**src/rtl/deque_ctrl_if.sv**
```systemverilog
// -----------------------------------------------------------------------------
// deque_ctrl_if
// Request/response bundle for the deque controller.
//   master : drives clear, push_back, push_front, pop_front, pop_back, din
//            and observes front_data, back_data, count, full, empty, err
//   slave  : the mirror image, used by deque_ctrl
// Parameters DATA_W / DEPTH must match the deque_ctrl instance they attach to.
// -----------------------------------------------------------------------------
interface deque_ctrl_if #(
    parameter int DATA_W = 8,
    parameter int DEPTH  = 8
);
    localparam int CW = $clog2(DEPTH) + 1;

    logic              clear;
    logic              push_back;
    logic              push_front;
    logic              pop_front;
    logic              pop_back;
    logic [DATA_W-1:0] din;
    logic [DATA_W-1:0] front_data;
    logic [DATA_W-1:0] back_data;
    logic [CW-1:0]     count;
    logic              full;
    logic              empty;
    logic [2:0]        err;

    modport master (
        output clear, push_back, push_front, pop_front, pop_back, din,
        input  front_data, back_data, count, full, empty, err
    );

    modport slave (
        input  clear, push_back, push_front, pop_front, pop_back, din,
        output front_data, back_data, count, full, empty, err
    );
endinterface

```
**src/rtl/deque_ctrl.sv**
```systemverilog
// -----------------------------------------------------------------------------
// deque_ctrl
// Double-ended queue held in a circular buffer. head points at the front
// element, tail at the slot after the back element; both wrap modulo DEPTH.
// One operation per cycle, priority clear > push_back > push_front >
// pop_front > pop_back. err is sticky: [0] overflow, [1] underflow,
// [2] collision (more than one request in a cycle); clear empties the deque
// and clears err.
// Ports:
//   clk    : clock, rising edge
//   rst_n  : asynchronous active-low reset
//   bus    : deque_ctrl_if.slave (requests, din, front/back data, count,
//            full, empty, err)
// Optional feature: define DEQUE_CTRL_STATS_EN to add push_total / pop_total
// (16-bit saturating counts of accepted pushes / pops, reset only by rst_n).
// -----------------------------------------------------------------------------
module deque_ctrl #(
    parameter int DATA_W = 8,
    parameter int DEPTH  = 8
) (
    input  logic          clk,
    input  logic          rst_n,
    deque_ctrl_if.slave   bus
`ifdef DEQUE_CTRL_STATS_EN
    ,
    output logic [15:0]   push_total,
    output logic [15:0]   pop_total
`endif
);
    localparam int AW = $clog2(DEPTH);
    localparam int CW = AW + 1;

    // Pointer arithmetic relies on DEPTH being a power of two: the natural
    // AW-bit overflow gives the modulo-DEPTH wrap in both directions.
    function automatic logic [AW-1:0] ptr_inc(input logic [AW-1:0] p);
        return p + AW'(1);
    endfunction

    function automatic logic [AW-1:0] ptr_dec(input logic [AW-1:0] p);
        return p - AW'(1);
    endfunction

    logic [DATA_W-1:0] mem_q [DEPTH];
    logic [AW-1:0]     head_q, head_d;
    logic [AW-1:0]     tail_q, tail_d;
    logic [CW-1:0]     count_q, count_d;
    logic [2:0]        err_q, err_d;

    logic              wr_en_s;
    logic [AW-1:0]     wr_addr_s;
    logic              push_acc_s;
    logic              pop_acc_s;
    logic [4:0]        req_vec_s;
    logic              multi_s;
    logic              full_s;
    logic              empty_s;

    assign full_s    = (count_q == CW'(DEPTH));
    assign empty_s   = (count_q == {CW{1'b0}});
    assign req_vec_s = {bus.clear, bus.push_back, bus.push_front,
                        bus.pop_front, bus.pop_back};
    // Clearing the lowest set bit leaves something only if two or more are set.
    assign multi_s   = ((req_vec_s & (req_vec_s - 5'd1)) != 5'd0);

    // Next-state decode: pick the single winning request and apply it.
    always_comb begin
        head_d     = head_q;
        tail_d     = tail_q;
        count_d    = count_q;
        err_d      = err_q;
        wr_en_s    = 1'b0;
        wr_addr_s  = tail_q;
        push_acc_s = 1'b0;
        pop_acc_s  = 1'b0;

        if (bus.clear) begin
            head_d  = {AW{1'b0}};
            tail_d  = {AW{1'b0}};
            count_d = {CW{1'b0}};
            err_d   = 3'b000;
        end else begin
            if (bus.push_back) begin
                if (full_s) begin
                    err_d[0] = 1'b1;
                end else begin
                    wr_en_s    = 1'b1;
                    wr_addr_s  = tail_q;
                    tail_d     = ptr_inc(tail_q);
                    count_d    = count_q + CW'(1);
                    push_acc_s = 1'b1;
                end
            end else if (bus.push_front) begin
                if (full_s) begin
                    err_d[0] = 1'b1;
                end else begin
                    wr_en_s    = 1'b1;
                    wr_addr_s  = ptr_dec(head_q);
                    head_d     = ptr_dec(head_q);
                    count_d    = count_q + CW'(1);
                    push_acc_s = 1'b1;
                end
            end else if (bus.pop_front) begin
                if (empty_s) begin
                    err_d[1] = 1'b1;
                end else begin
                    head_d    = ptr_inc(head_q);
                    count_d   = count_q - CW'(1);
                    pop_acc_s = 1'b1;
                end
            end else if (bus.pop_back) begin
                if (empty_s) begin
                    err_d[1] = 1'b1;
                end else begin
                    tail_d    = ptr_dec(tail_q);
                    count_d   = count_q - CW'(1);
                    pop_acc_s = 1'b1;
                end
            end else begin
                err_d = err_q;
            end

            if (multi_s) begin
                err_d[2] = 1'b1;
            end else begin
                err_d[2] = err_d[2];
            end
        end
    end

    // Control state registers.
    always_ff @(posedge clk or negedge rst_n) begin
        if (!rst_n) begin
            head_q  <= {AW{1'b0}};
            tail_q  <= {AW{1'b0}};
            count_q <= {CW{1'b0}};
            err_q   <= 3'b000;
        end else begin
            head_q  <= head_d;
            tail_q  <= tail_d;
            count_q <= count_d;
            err_q   <= err_d;
        end
    end

    // Storage array; unreset because empty slots are never shown on outputs.
    always_ff @(posedge clk) begin
        if (wr_en_s) begin
            mem_q[wr_addr_s] <= bus.din;
        end
    end

    // Zero-latency output decode of the registered state.
    always_comb begin
        if (empty_s) begin
            bus.front_data = {DATA_W{1'b0}};
            bus.back_data  = {DATA_W{1'b0}};
        end else begin
            bus.front_data = mem_q[head_q];
            bus.back_data  = mem_q[ptr_dec(tail_q)];
        end
    end

    assign bus.count = count_q;
    assign bus.full  = full_s;
    assign bus.empty = empty_s;
    assign bus.err   = err_q;

`ifdef DEQUE_CTRL_STATS_EN
    logic [15:0] push_total_q, push_total_d;
    logic [15:0] pop_total_q, pop_total_d;

    // Saturating accepted-operation counters; deliberately untouched by clear.
    always_comb begin
        push_total_d = push_total_q;
        pop_total_d  = pop_total_q;
        if (push_acc_s && (push_total_q != 16'hFFFF)) begin
            push_total_d = push_total_q + 16'd1;
        end else begin
            push_total_d = push_total_q;
        end
        if (pop_acc_s && (pop_total_q != 16'hFFFF)) begin
            pop_total_d = pop_total_q + 16'd1;
        end else begin
            pop_total_d = pop_total_q;
        end
    end

    // Statistics registers.
    always_ff @(posedge clk or negedge rst_n) begin
        if (!rst_n) begin
            push_total_q <= 16'd0;
            pop_total_q  <= 16'd0;
        end else begin
            push_total_q <= push_total_d;
            pop_total_q  <= pop_total_d;
        end
    end

    assign push_total = push_total_q;
    assign pop_total  = pop_total_q;
`else
    logic unused_acc_s;
    assign unused_acc_s = push_acc_s ^ pop_acc_s;
`endif

endmodule

```
**src/flat_wrapper.sv**
```systemverilog
// flat-port wrapper written by rule: the top's interface ports become plain ports
module deque_ctrl_flat 
#(
    parameter int DATA_W = 8,
    parameter int DEPTH  = 8
)
  (clk, rst_n, bus_clear, bus_push_back, bus_push_front, bus_pop_front, bus_pop_back, bus_din, bus_front_data, bus_back_data, bus_count, bus_full, bus_empty, bus_err);
  deque_ctrl_if #(.DATA_W(DATA_W), .DEPTH(DEPTH)) bus_i ();
  input  logic clk;
  input  logic rst_n;
  input wire logic [$bits(bus_i.clear)-1:0] bus_clear;
  input wire logic [$bits(bus_i.push_back)-1:0] bus_push_back;
  input wire logic [$bits(bus_i.push_front)-1:0] bus_push_front;
  input wire logic [$bits(bus_i.pop_front)-1:0] bus_pop_front;
  input wire logic [$bits(bus_i.pop_back)-1:0] bus_pop_back;
  input wire logic [$bits(bus_i.din)-1:0] bus_din;
  output wire logic [$bits(bus_i.front_data)-1:0] bus_front_data;
  output wire logic [$bits(bus_i.back_data)-1:0] bus_back_data;
  output wire logic [$bits(bus_i.count)-1:0] bus_count;
  output wire logic [$bits(bus_i.full)-1:0] bus_full;
  output wire logic [$bits(bus_i.empty)-1:0] bus_empty;
  output wire logic [$bits(bus_i.err)-1:0] bus_err;
  assign bus_i.clear = bus_clear;
  assign bus_i.push_back = bus_push_back;
  assign bus_i.push_front = bus_push_front;
  assign bus_i.pop_front = bus_pop_front;
  assign bus_i.pop_back = bus_pop_back;
  assign bus_i.din = bus_din;
  assign bus_front_data = bus_i.front_data;
  assign bus_back_data = bus_i.back_data;
  assign bus_count = bus_i.count;
  assign bus_full = bus_i.full;
  assign bus_empty = bus_i.empty;
  assign bus_err = bus_i.err;
  deque_ctrl #(.DATA_W(DATA_W), .DEPTH(DEPTH)) u_core (.clk(clk), .rst_n(rst_n), .bus(bus_i));
endmodule
```
**config.mk**
```make
export PLATFORM = asap7
export DESIGN_NAME = deque_ctrl_flat
export DESIGN_NICKNAME = d
export VERILOG_FILES = /design/src/rtl/deque_ctrl_if.sv /design/src/rtl/deque_ctrl.sv /design/src/flat_wrapper.sv
export SDC_FILE = /design/constraint.sdc
export NUM_CORES = 1
export LEC_CHECK = 0
export BUFFER_PORTS_ARGS = -buffer_cell BUFx4_ASAP7_75t_R
export CORE_MARGIN = 1
export CORE_UTILIZATION = 40
export CORNER = TC
export DETAILED_ROUTE_END_ITERATION = 7
export GPL_TIMING_DRIVEN = 0
export HOLD_SLACK_MARGIN = 15.0
export SYNTH_ARGS = -nofsm -noshare
export SYNTH_HDL_FRONTEND = slang
export SYNTH_SLANG_ARGS = --single-unit
export TNS_END_PERCENT = 1
```
**constraint.sdc**
```tcl
# times in ps, capacitances in fF
create_clock -name clk -period 320 [get_ports clk]
set_input_delay 64 -clock clk [delete_from_list [all_inputs] [get_ports clk]]
set_output_delay 64 -clock clk [all_outputs]
set_load 5 [all_outputs]
```
==> flow_metrics.tcl, run 1 <==
set metrics [dict create \
    status "complete, but fails checks" \
    failed_checks "negative setup slack" \
    cts_buffer_depth 2 \
    p_comb_share_pct 49.7 \
    min_from "bus_din[2]" \
    fin_crit_sh_pct 124 \
    rows 49 \
    report.final.slew_viol_count 0 \
    min_path_type "input port to flop" \
    die_w_um 15.3 \
    setup_viol 47 \
    power_switching_mw 0.619 \
    hold_depth 2 \
    syn_avg_cell_area_um2 0.126 \
    syn_to_final_growth_pct 18.7 \
    core_um2 176 \
    reg2reg_depth 9 \
    routed_wl_um 1770 \
    crit_buf_inv 4 \
    cts_tree "built" \
    cpPeakStageDelay_ps 66 \
    hold_violations 0 \
    routedWlPerCell_um 2.38 \
    finalSetupTns_ps -1708 \
    seqPwrFrac_pct 37.7 \
    port-buffer-count 31 \
    vdd_ir_drop_max_v 0.00402 \
    dp_hpwl_um 1310 \
    stdcell_count 741 \
    hold_end "u_core.mem_q[0][2]" \
    via_count 5464 \
    cp-start-kind "flop" \
    dieArea_um2 235 \
    critical_path_class "flop to primary output" \
    cts-root-buf "BUFx4" \
    fin_skew_ps 4.58 \
    power_density_nw_per_um2 20000 \
    yosysSeqAreaShare_pct 33.2 \
    cts_buffers 9 \
    yosysUniqueCellTypes 34 \
    drive_above_1_share_pct 41.5 \
    cts.sinks 77 \
    r2r-start "u_core.head_q[1]" \
    die_h_um 15.3 \
    crit_path_max_fanout 12 \
    ant_nets 0 \
    ys_ff_latch 77 \
    worstPathArrival_ps 332 \
    max-cap-violations 0 \
    fmax_mhz 2520 \
    required_ps 256 \
    cp_cell_sequence "BUFx6f, BUFx12f, BUFx4f, OA211x2, OR3x1, AND3x1, BUFx4" \
    drt-pass1-iter-count 6 \
    cp-end-kind "primary output" \
    syn-cell-area_um2 71.2 \
    ys_warn_count 1 \
    pre_cts_slack_ps -50.3 \
    gp_congestion 0.595 \
    worstReg2RegEnd "u_core.mem_q[4][6]" \
    insertion_delay_ps 66 \
    drtIter0Drc 103 \
    drc 0 \
    leakagePower_nw 74.6 \
    first_global_vias 5128 \
    p_clk_share_pct 12.6 \
    path_clk_slew_ps 28 \
    grt_max_degree 15 \
    tightest_slew_ps 134 \
    ioPinCount 40 \
    maxSlewHeadroom_pct 58.0 \
    min_period_ps 396 \
    utilization_pct 48.0 \
    grt_overflow 0 \
    viasPerCell 7.37 \
    r2r_setup_slack_ps -31 \
    start_util_pct 40.5 \
    intPower_mw 1.07 \
    grt_usage_pct 9.43 \
    htreeDepth 3 \
    finalWorstSetupSlack_ps -76.0 \
    p_sw_share_pct 36.7 \
    num_antenna_cells 0 \
    power_mw 1.69 \
    dp_cells 706 \
    critical_path.top_delay_family "buffers and inverters" \
    cp_slowest_cell "DFFASRHQNx1" \
    syn_inst 565 \
    nets 653 \
    grt_pass1_wl_um 2720 \
    rsz0062_at_grt "yes" \
]
-- worst max path at each step --
stage                                 from                end  slack (ps)  cells after the start
final                     u_core.head_q[0]  bus_front_data[5]         -76                      7
after global routing      u_core.tail_q[1]   bus_back_data[7]         -86                      7
after CTS                 u_core.tail_q[1]   bus_back_data[0]         -75                      8
after detailed placement  u_core.tail_q[1]   bus_back_data[7]         -50                      7
after global placement    u_core.tail_q[1]   bus_back_data[7]         -49                      7
after floorplan           u_core.tail_q[1]   bus_back_data[7]           1                      6
-- power groups by stage --
stage               clock [mW]  combinational [mW]  sequential [mW]
floorplan                    0               0.636            0.630
global placement             0               0.767            0.650
detailed placement           0               0.770            0.651
CTS                      0.214               0.833            0.637
global route             0.221               0.876            0.646
finish                   0.212               0.839            0.636
-- synthesized netlist by cell type, drive strengths merged --
cell	count	share of area (%)
OAI21	2	0.33
AOI211	1	0.25
OR3	28	3.4
BUF	47	5.5
AOI221	3	0.86
OA211	35	5.7
OA21	45	6.5
NOR2	28	3.4
AO32	1	0.16
MAJ	1	0.18
AND2	18	2.2
DFFHQN	64	26
AO221	10	2.0
AND4	1	0.14
TIEHI	1	0.061
AO211	18	5.9
AO22	8	1.5
NAND2	67	8.2
OA222	5	1.2
XNOR2	9	2.0
NAND3	3	0.68
OA22	3	0.61
AOI21	9	1.5
DFFASRHQN	13	6.9
AND3	15	1.8
OR4	7	1.0
INV	60	3.7
OR2	5	0.61
AO21	58	7.2
-- routing by layer --
metal  global-route usage [%]  up-vias  share of wire (%)  routed length, um
M1                          -     2090                  -                  -
M2                       22.0     3026                 40                699
M3                       19.5      313                 50                879
M4                       1.91       35                8.6                152
M5                       2.27        0                2.0                 36
M6                          0        0                  0                  0
M7                          0        -                  0                  0
-- registers in the layout (all words and copies together), names as in the netlist --
register          count
u_core.mem_q         64
u_core.tail_q         3
u_core.bus.count      4
u_core.bus.err        3
u_core.head_q         3
-- stage by stage --
| step | hold WS, ps | instance area, um^2 |
|---|---|---|
| after detailed placement | 66.6 | 77.7 |
| after CTS | 26.4 | 84.1 |
| after global routing | 26.2 | 84.4 |
| after global placement | 65.7 | 77.7 |
| after floorplan | 42.8 | 71.7 |
| final | 28.8 | 84.4 |
-- placed cells by master (no fill, tap or decap), types with 18 or more instances in the layout --
cell      instances
OA21x2           45
BUFx2            21
INVx1            55
NOR2x1           28
AO21x1           54
AO211x2          18
BUFx4            31
OR3x1            28
OA211x2          35
BUFx6f           28
NAND2x1          63
DFFHQNx1         64
-- timing repair --
item                                   in CTS  in global routing
setup buffers                              15                  0
pin swaps                                  20                 10
cloned                                      2                  0
hold buffers                                2                  0
endpoints found under the hold margin      13                  0
gates resized for setup                    79                 10
setup endpoints to repair                  41                 63
-- worst reg2reg max path, stage by stage (launching register included) --
cell and delay, ps:
DFFASRHQNx1 69, BUFx3 28, BUFx6f 18, BUFx6f 16, XNOR2x1 23, OR4x1 44
AOI221x1 66, BUFx6f 46, NOR2x1 13, AO21x2 26
-- kinds of logic after synthesis --
kind of cell / Yosys count / synth area share, %
adder cells (fa/ha/maj): 1 / 0.184
flip-flops: 77 / 33.2
AO/OA/AOI/OAI: 198 / 33.8
AND/OR/NAND/NOR: 172 / 21.6
buffers and inverters: 107 / 9.18
other: 1 / 0.0615
XOR/XNOR: 9 / 2.05
-- cell type report --
type / instances / area (um^2)
Fill cell: 911 / 91.3
Multi-Input combinational cell: 380 / 41.4
Sequential cell: 77 / 23.6
Timing Repair Buffer: 50 / 5.72
Buffer: 47 / 5.61
Tap cell: 98 / 2.86
Inverter: 60 / 2.71
Clock buffer: 11 / 1.47
Tie cell: 13 / 0.569
Clock inverter: 5 / 0.481
(Power assumes the default switching activity.)
==> run 2: changes to the inputs <==
--- a/config.mk
+++ b/config.mk
@@ -12,6 +12,7 @@
 export DETAILED_ROUTE_END_ITERATION = 7
 export GPL_TIMING_DRIVEN = 0
 export HOLD_SLACK_MARGIN = 15.0
+export SKIP_CTS_REPAIR_TIMING = 1
 export SYNTH_ARGS = -nofsm -noshare
 export SYNTH_HDL_FRONTEND = slang
 export SYNTH_SLANG_ARGS = --single-unit
==> flow_metrics.tcl, run 2 (same netlist as run 1, synthesis figures left out) <==
set metrics [dict create \
    worstReg2RegEnd "u_core.mem_q[4][7]" \
    setup_viol 35 \
    utilization_pct 48.4 \
    cts-root-buf "BUFx4" \
    busiest_layer "M2" \
    rsz0062_at_grt "yes" \
    required_ps 256 \
    final_cell_mix "64 x DFFHQNx1, 63 x NAND2x1, 55 x INVx1, 54 x AO21x1, 45 x OA21x2" \
    power_density_nw_per_um2 19900 \
    postLayoutCellArea_um2 85.1 \
    grt_usage_pct 9.20 \
    power_switching_mw 0.621 \
    core_um2 176 \
    largest_reg_flops 64 \
    use_m3_pct 19.0 \
    worstPathArrival_ps 337 \
    grt_overflow 0 \
    ioPinCount 40 \
    routed_wl_um 1760 \
    via_count 5502 \
    die_w_um 15.3 \
    ant_nets 0 \
    cp_cell_sequence "BUFx3, INVx2, BUFx2, OA211x2, OR3x1, AND3x1, BUFx4" \
    vdd_ir_drop_max_v 0.00412 \
    dieArea_um2 235 \
    die_h_um 15.3 \
    hold_depth 3 \
    fin_crit_sh_pct 125 \
    rows 49 \
    hold_end "u_core.tail_q[0]" \
    grt_use_m4_pct 1.86 \
    grt_max_degree 15 \
    gp_congestion 0.595 \
    cp-end-kind "primary output" \
    fmax_mhz 2500 \
    drtIter0Drc 110 \
    r2r_setup_slack_ps -14 \
    reg2reg_depth 8 \
    dpl-instance-area_um2 77.7 \
    drt-pass1-iter-count 4 \
    status "complete, but fails checks" \
    p_clk_share_pct 12.5 \
    drc 0 \
    tightest_slew_ps 135 \
    crit_buf_inv 4 \
    max-cap-violations 0 \
    drive_above_1_share_pct 42.4 \
    cts_buffer_depth 2 \
    cts_buffers 9 \
    num_antenna_cells 0 \
    path_clk_slew_ps 28 \
    nets 661 \
    viasPerCell 7.35 \
    fin_skew_ps 4.76 \
    finalSetupTns_ps -1261 \
    cpPeakStageDelay_ps 75 \
    seqPwrFrac_pct 37.5 \
    min_period_ps 401 \
    use_m2_pct 21.4 \
    intPower_mw 1.07 \
    crit_path_max_fanout 10 \
    critical_path.top_delay_family "buffers and inverters" \
    layout_commonest_cell "DFFHQNx1" \
    p_comb_share_pct 49.9 \
    p_sw_share_pct 36.6 \
    start_util_pct 40.5 \
    report.final.slew_viol_count 0 \
    leakagePower_nw 75.6 \
    syn_to_final_growth_pct 19.7 \
    hold_violations 0 \
    failed_checks "negative setup slack" \
    cp-start-kind "flop" \
    largest-register "u_core.mem_q" \
    min_path_type "input port to flop" \
    r2r-start "u_core.head_q[0]" \
    dp_hpwl_um 1310 \
    min_from "bus_clear" \
    power_mw 1.70 \
    cts_tree "built" \
    fillers 912 \
    grt_pass1_wl_um 2650 \
    insertion_delay_ps 66 \
    cp_slowest_cell "DFFASRHQNx1" \
    routedWlPerCell_um 2.35 \
    finalWorstSetupSlack_ps -80.6 \
    maxSlewHeadroom_pct 57.8 \
    critical_path_class "flop to primary output" \
    port-buffer-count 31 \
    cts.sinks 77 \
    first_global_vias 5007 \
    htreeDepth 3 \
]
## run 2: changes by cell type in the layout (fill, tap and decap cells not counted)
cell / previous run / this run
AND2x2: 17 / 18
AND2x4: 1 / 0
BUFx12f: 6 / 5
BUFx2: 21 / 19
BUFx3: 15 / 25
BUFx4: 31 / 29
BUFx4f: 5 / 8
BUFx5: 1 / 0
BUFx6f: 28 / 29
NAND3x1: 3 / 2
NAND3x2: 0 / 1
## run 2: cell type report
cell class	count	area, um^2	area share, %
multi-input cells	380	41.5	48.7
inverters	60	2.71	3.18
tie cells	13	0.569	0.668
clock buffers	11	1.47	1.73
plain buffers	47	5.77	6.78
flip-flops and latches	77	23.6	27.7
clock inverters	5	0.481	0.565
well taps	98	2.86	3.36
repair buffers	58	6.20	7.28
## run 2: power groups by stage
stage / sequential, mW / combinational, mW / clock [mW]
finish: 0.637 / 0.847 / 0.212
global route: 0.647 / 0.885 / 0.221
CTS: 0.638 / 0.774 / 0.214
detailed placement: 0.651 / 0.770 / 0
global placement: 0.650 / 0.767 / 0
floorplan: 0.630 / 0.636 / 0
## run 2: worst register-to-register path: stages (launching register included)
cell	delay (ps)
DFFASRHQNx1	65
BUFx6f	27
BUFx3	21
XNOR2x1	24
OR4x1	44
AOI221x1	66
BUFx6f	46
NOR2x1	13
AO21x2	26
## run 2: stage by stage
stage               worst slack (ps)  std cells  hold WS (ps)
floorplan                       1.10        577          42.8
global placement               -48.5        706          65.7
detailed placement             -50.3        706          66.6
CTS                             -127        722         -6.16
global route                   -89.2        749          26.4
finish                         -80.6        749          28.7
## run 2: metal layers
layer	part of all wire, %	wire (um)
M2	40	706
M3	50	872
M4	8.3	146
M5	2.0	35
M6	0	0
M7	0	0
## run 2: worst max-delay path by stage
| stage | from | end | cells past startpoint |
|---|---|---|---|
| final | u_core.head_q[1] | bus_front_data[6] | 7 |
| after global routing | u_core.head_q[0] | bus_front_data[5] | 8 |
| after CTS | u_core.tail_q[1] | bus_back_data[7] | 7 |
| after detailed placement | u_core.tail_q[1] | bus_back_data[7] | 7 |
| after global placement | u_core.tail_q[1] | bus_back_data[7] | 7 |
| after floorplan | u_core.tail_q[1] | bus_back_data[7] | 6 |
==> run 3: changes to the inputs <==
--- a/config.mk
+++ b/config.mk
@@ -5,7 +5,8 @@
 export SDC_FILE = /design/constraint.sdc
 export NUM_CORES = 1
 export LEC_CHECK = 0
-export BUFFER_PORTS_ARGS = -buffer_cell BUFx4_ASAP7_75t_R
+export BUFFER_PORTS_ARGS = -buffer_cell BUFx2_ASAP7_75t_R
+export CORE_ASPECT_RATIO = 1.5
 export CORE_MARGIN = 1
 export CORE_UTILIZATION = 40
 export CORNER = TC
==> flow_metrics.tcl, run 3 (same netlist as run 1, synthesis figures left out) <==
set metrics [dict create \
    rsz0062_at_grt "yes" \
    largest_reg_flops 64 \
    power_density_nw_per_um2 19800 \
    gp_congestion 0.588 \
    syn_to_final_growth_pct 18.2 \
    r2r_setup_slack_ps -20 \
    utilization_pct 47.8 \
    rows 60 \
    min_period_ps 392 \
    r2r-start "u_core.head_q[1]" \
    final_cell_mix "64 x DFFHQNx1, 62 x NAND2x1, 55 x INVx1, 54 x AO21x1, 45 x OA21x2" \
    drt-pass1-iter-count 4 \
    hold_violations 0 \
    setup_viol 36 \
    htreeDepth 3 \
    cp-end-kind "primary output" \
    maxSlewHeadroom_pct 57.0 \
    cts_buffers 9 \
    worstPathArrival_ps 328 \
    cts-root-buf "BUFx4" \
    cts_buffer_depth 2 \
    fin_skew_ps 4.06 \
    fmax_mhz 2550 \
    drive_above_1_share_pct 41.7 \
    grt_overflow 0 \
    required_ps 256 \
    cp-start-kind "flop" \
    insertion_delay_ps 65 \
    min_path_type "input port to async pin" \
    reg2reg_depth 8 \
    worstReg2RegEnd "u_core.mem_q[4][7]" \
    grt_pass1_wl_um 2730 \
    num_antenna_cells 0 \
    dieArea_um2 236 \
    fillers 947 \
    finalWorstSetupSlack_ps -72.2 \
    cts.sinks 77 \
    path_clk_slew_ps 26 \
    max-cap-violations 0 \
    wl_m3_um 1040 \
    wl_m2_um 610 \
    die_w_um 12.9 \
    crit_path_max_fanout 10 \
    critical_path_class "flop to primary output" \
    drtIter0Drc 81 \
    ioPinCount 40 \
    routed_wl_um 1840 \
    first_global_vias 5065 \
    failed_checks "negative setup slack" \
    pre_cts_slack_ps -45.1 \
    drc 0 \
    grt_usage_pct 9.31 \
    grt_max_degree 15 \
    status "complete, but fails checks" \
    report.final.slew_viol_count 0 \
    tightest_slew_ps 138 \
    finalSetupTns_ps -1280 \
    routedWlPerCell_um 2.41 \
    fin_crit_sh_pct 123 \
    leakagePower_nw 72.6 \
    dr_wl_m4_um 143 \
    ant_nets 0 \
    largest-register "u_core.mem_q" \
    layout_commonest_cell "DFFHQNx1" \
    vdd_ir_drop_max_v 0.00568 \
    die_h_um 18.3 \
    core_um2 176 \
    cts_tree "built" \
    viasPerCell 7.18 \
    via_count 5479 \
    port-buffer-count 31 \
    dp_hpwl_um 1420 \
    start_util_pct 40.5 \
    nets 653 \
]
run 3: critical path, cell delays in order (launching register included):
cell and delay, ps:
DFFASRHQNx1 81, BUFx6f 34, BUFx6f 23, OA211x2 33, AO21x1 24, AND3x1 17
OR2x2 23, BUFx4f 22
run 3: per-layer routing:
| metal | up-vias | track usage [%] | share of wire (%) |
|---|---|---|---|
| M1 | 2089 | - | - |
| M2 | 3057 | 18.2 | 33 |
| M3 | 289 | 22.0 | 56 |
| M4 | 44 | 2.17 | 7.8 |
| M5 | 0 | 2.17 | 2.5 |
| M6 | 0 | 0 | 0 |
| M7 | - | 0 | 0 |
run 3: layout make-up:
class                           count  area [um^2]  area share, %
Multi-Input combinational cell    380         41.5           49.4
Sequential cell                    77         23.6           28.1
Buffer                             47         5.88           6.99
Timing Repair Buffer               50         4.46           5.31
Tap cell                          120         3.50           4.16
Inverter                           60         2.71           3.23
Clock buffer                       11         1.33           1.58
Tie cell                           13        0.569          0.676
Clock inverter                      5        0.496          0.590
run 3: through the flow:
| stage | hold WS [ps] | power (mW) | instance area, um^2 | std cells |
|---|---|---|---|---|
| after CTS | -3.14 | 1.60 | 79.3 | 744 |
| after global placement | 66.3 | 1.40 | 77.5 | 728 |
| final | 27.9 | 1.66 | 84.1 | 763 |
| after detailed placement | 66.5 | 1.40 | 77.5 | 728 |
| after global routing | 27.1 | 1.71 | 84.1 | 763 |
| after floorplan | 42.8 | 1.27 | 71.7 | 577 |
run 3: how the worst max path moves through the flow:
| stage | from | end | slack (ps) | cells after the start |
|---|---|---|---|---|
| 3_3_place_gp | u_core.tail_q[1] | bus_back_data[7] | -48 | 7 |
| 6_report | u_core.tail_q[1] | bus_back_data[0] | -72 | 7 |
| 4_1_cts | u_core.tail_q[1] | bus_back_data[7] | -120 | 7 |
| 5_1_grt | u_core.head_q[0] | bus_front_data[1] | -84 | 8 |
| 2_1_floorplan | u_core.tail_q[1] | bus_back_data[7] | 1 | 6 |
| 3_5_place_dp | u_core.tail_q[1] | bus_back_data[7] | -45 | 7 |
run 3: report_power, final:
part | switching (mW) | total [mW] | internal [mW]
Combinational | 0.373 | 0.816 | 0.443
Sequential | 0.138 | 0.645 | 0.507
Clock | 0.114 | 0.200 | 0.0862
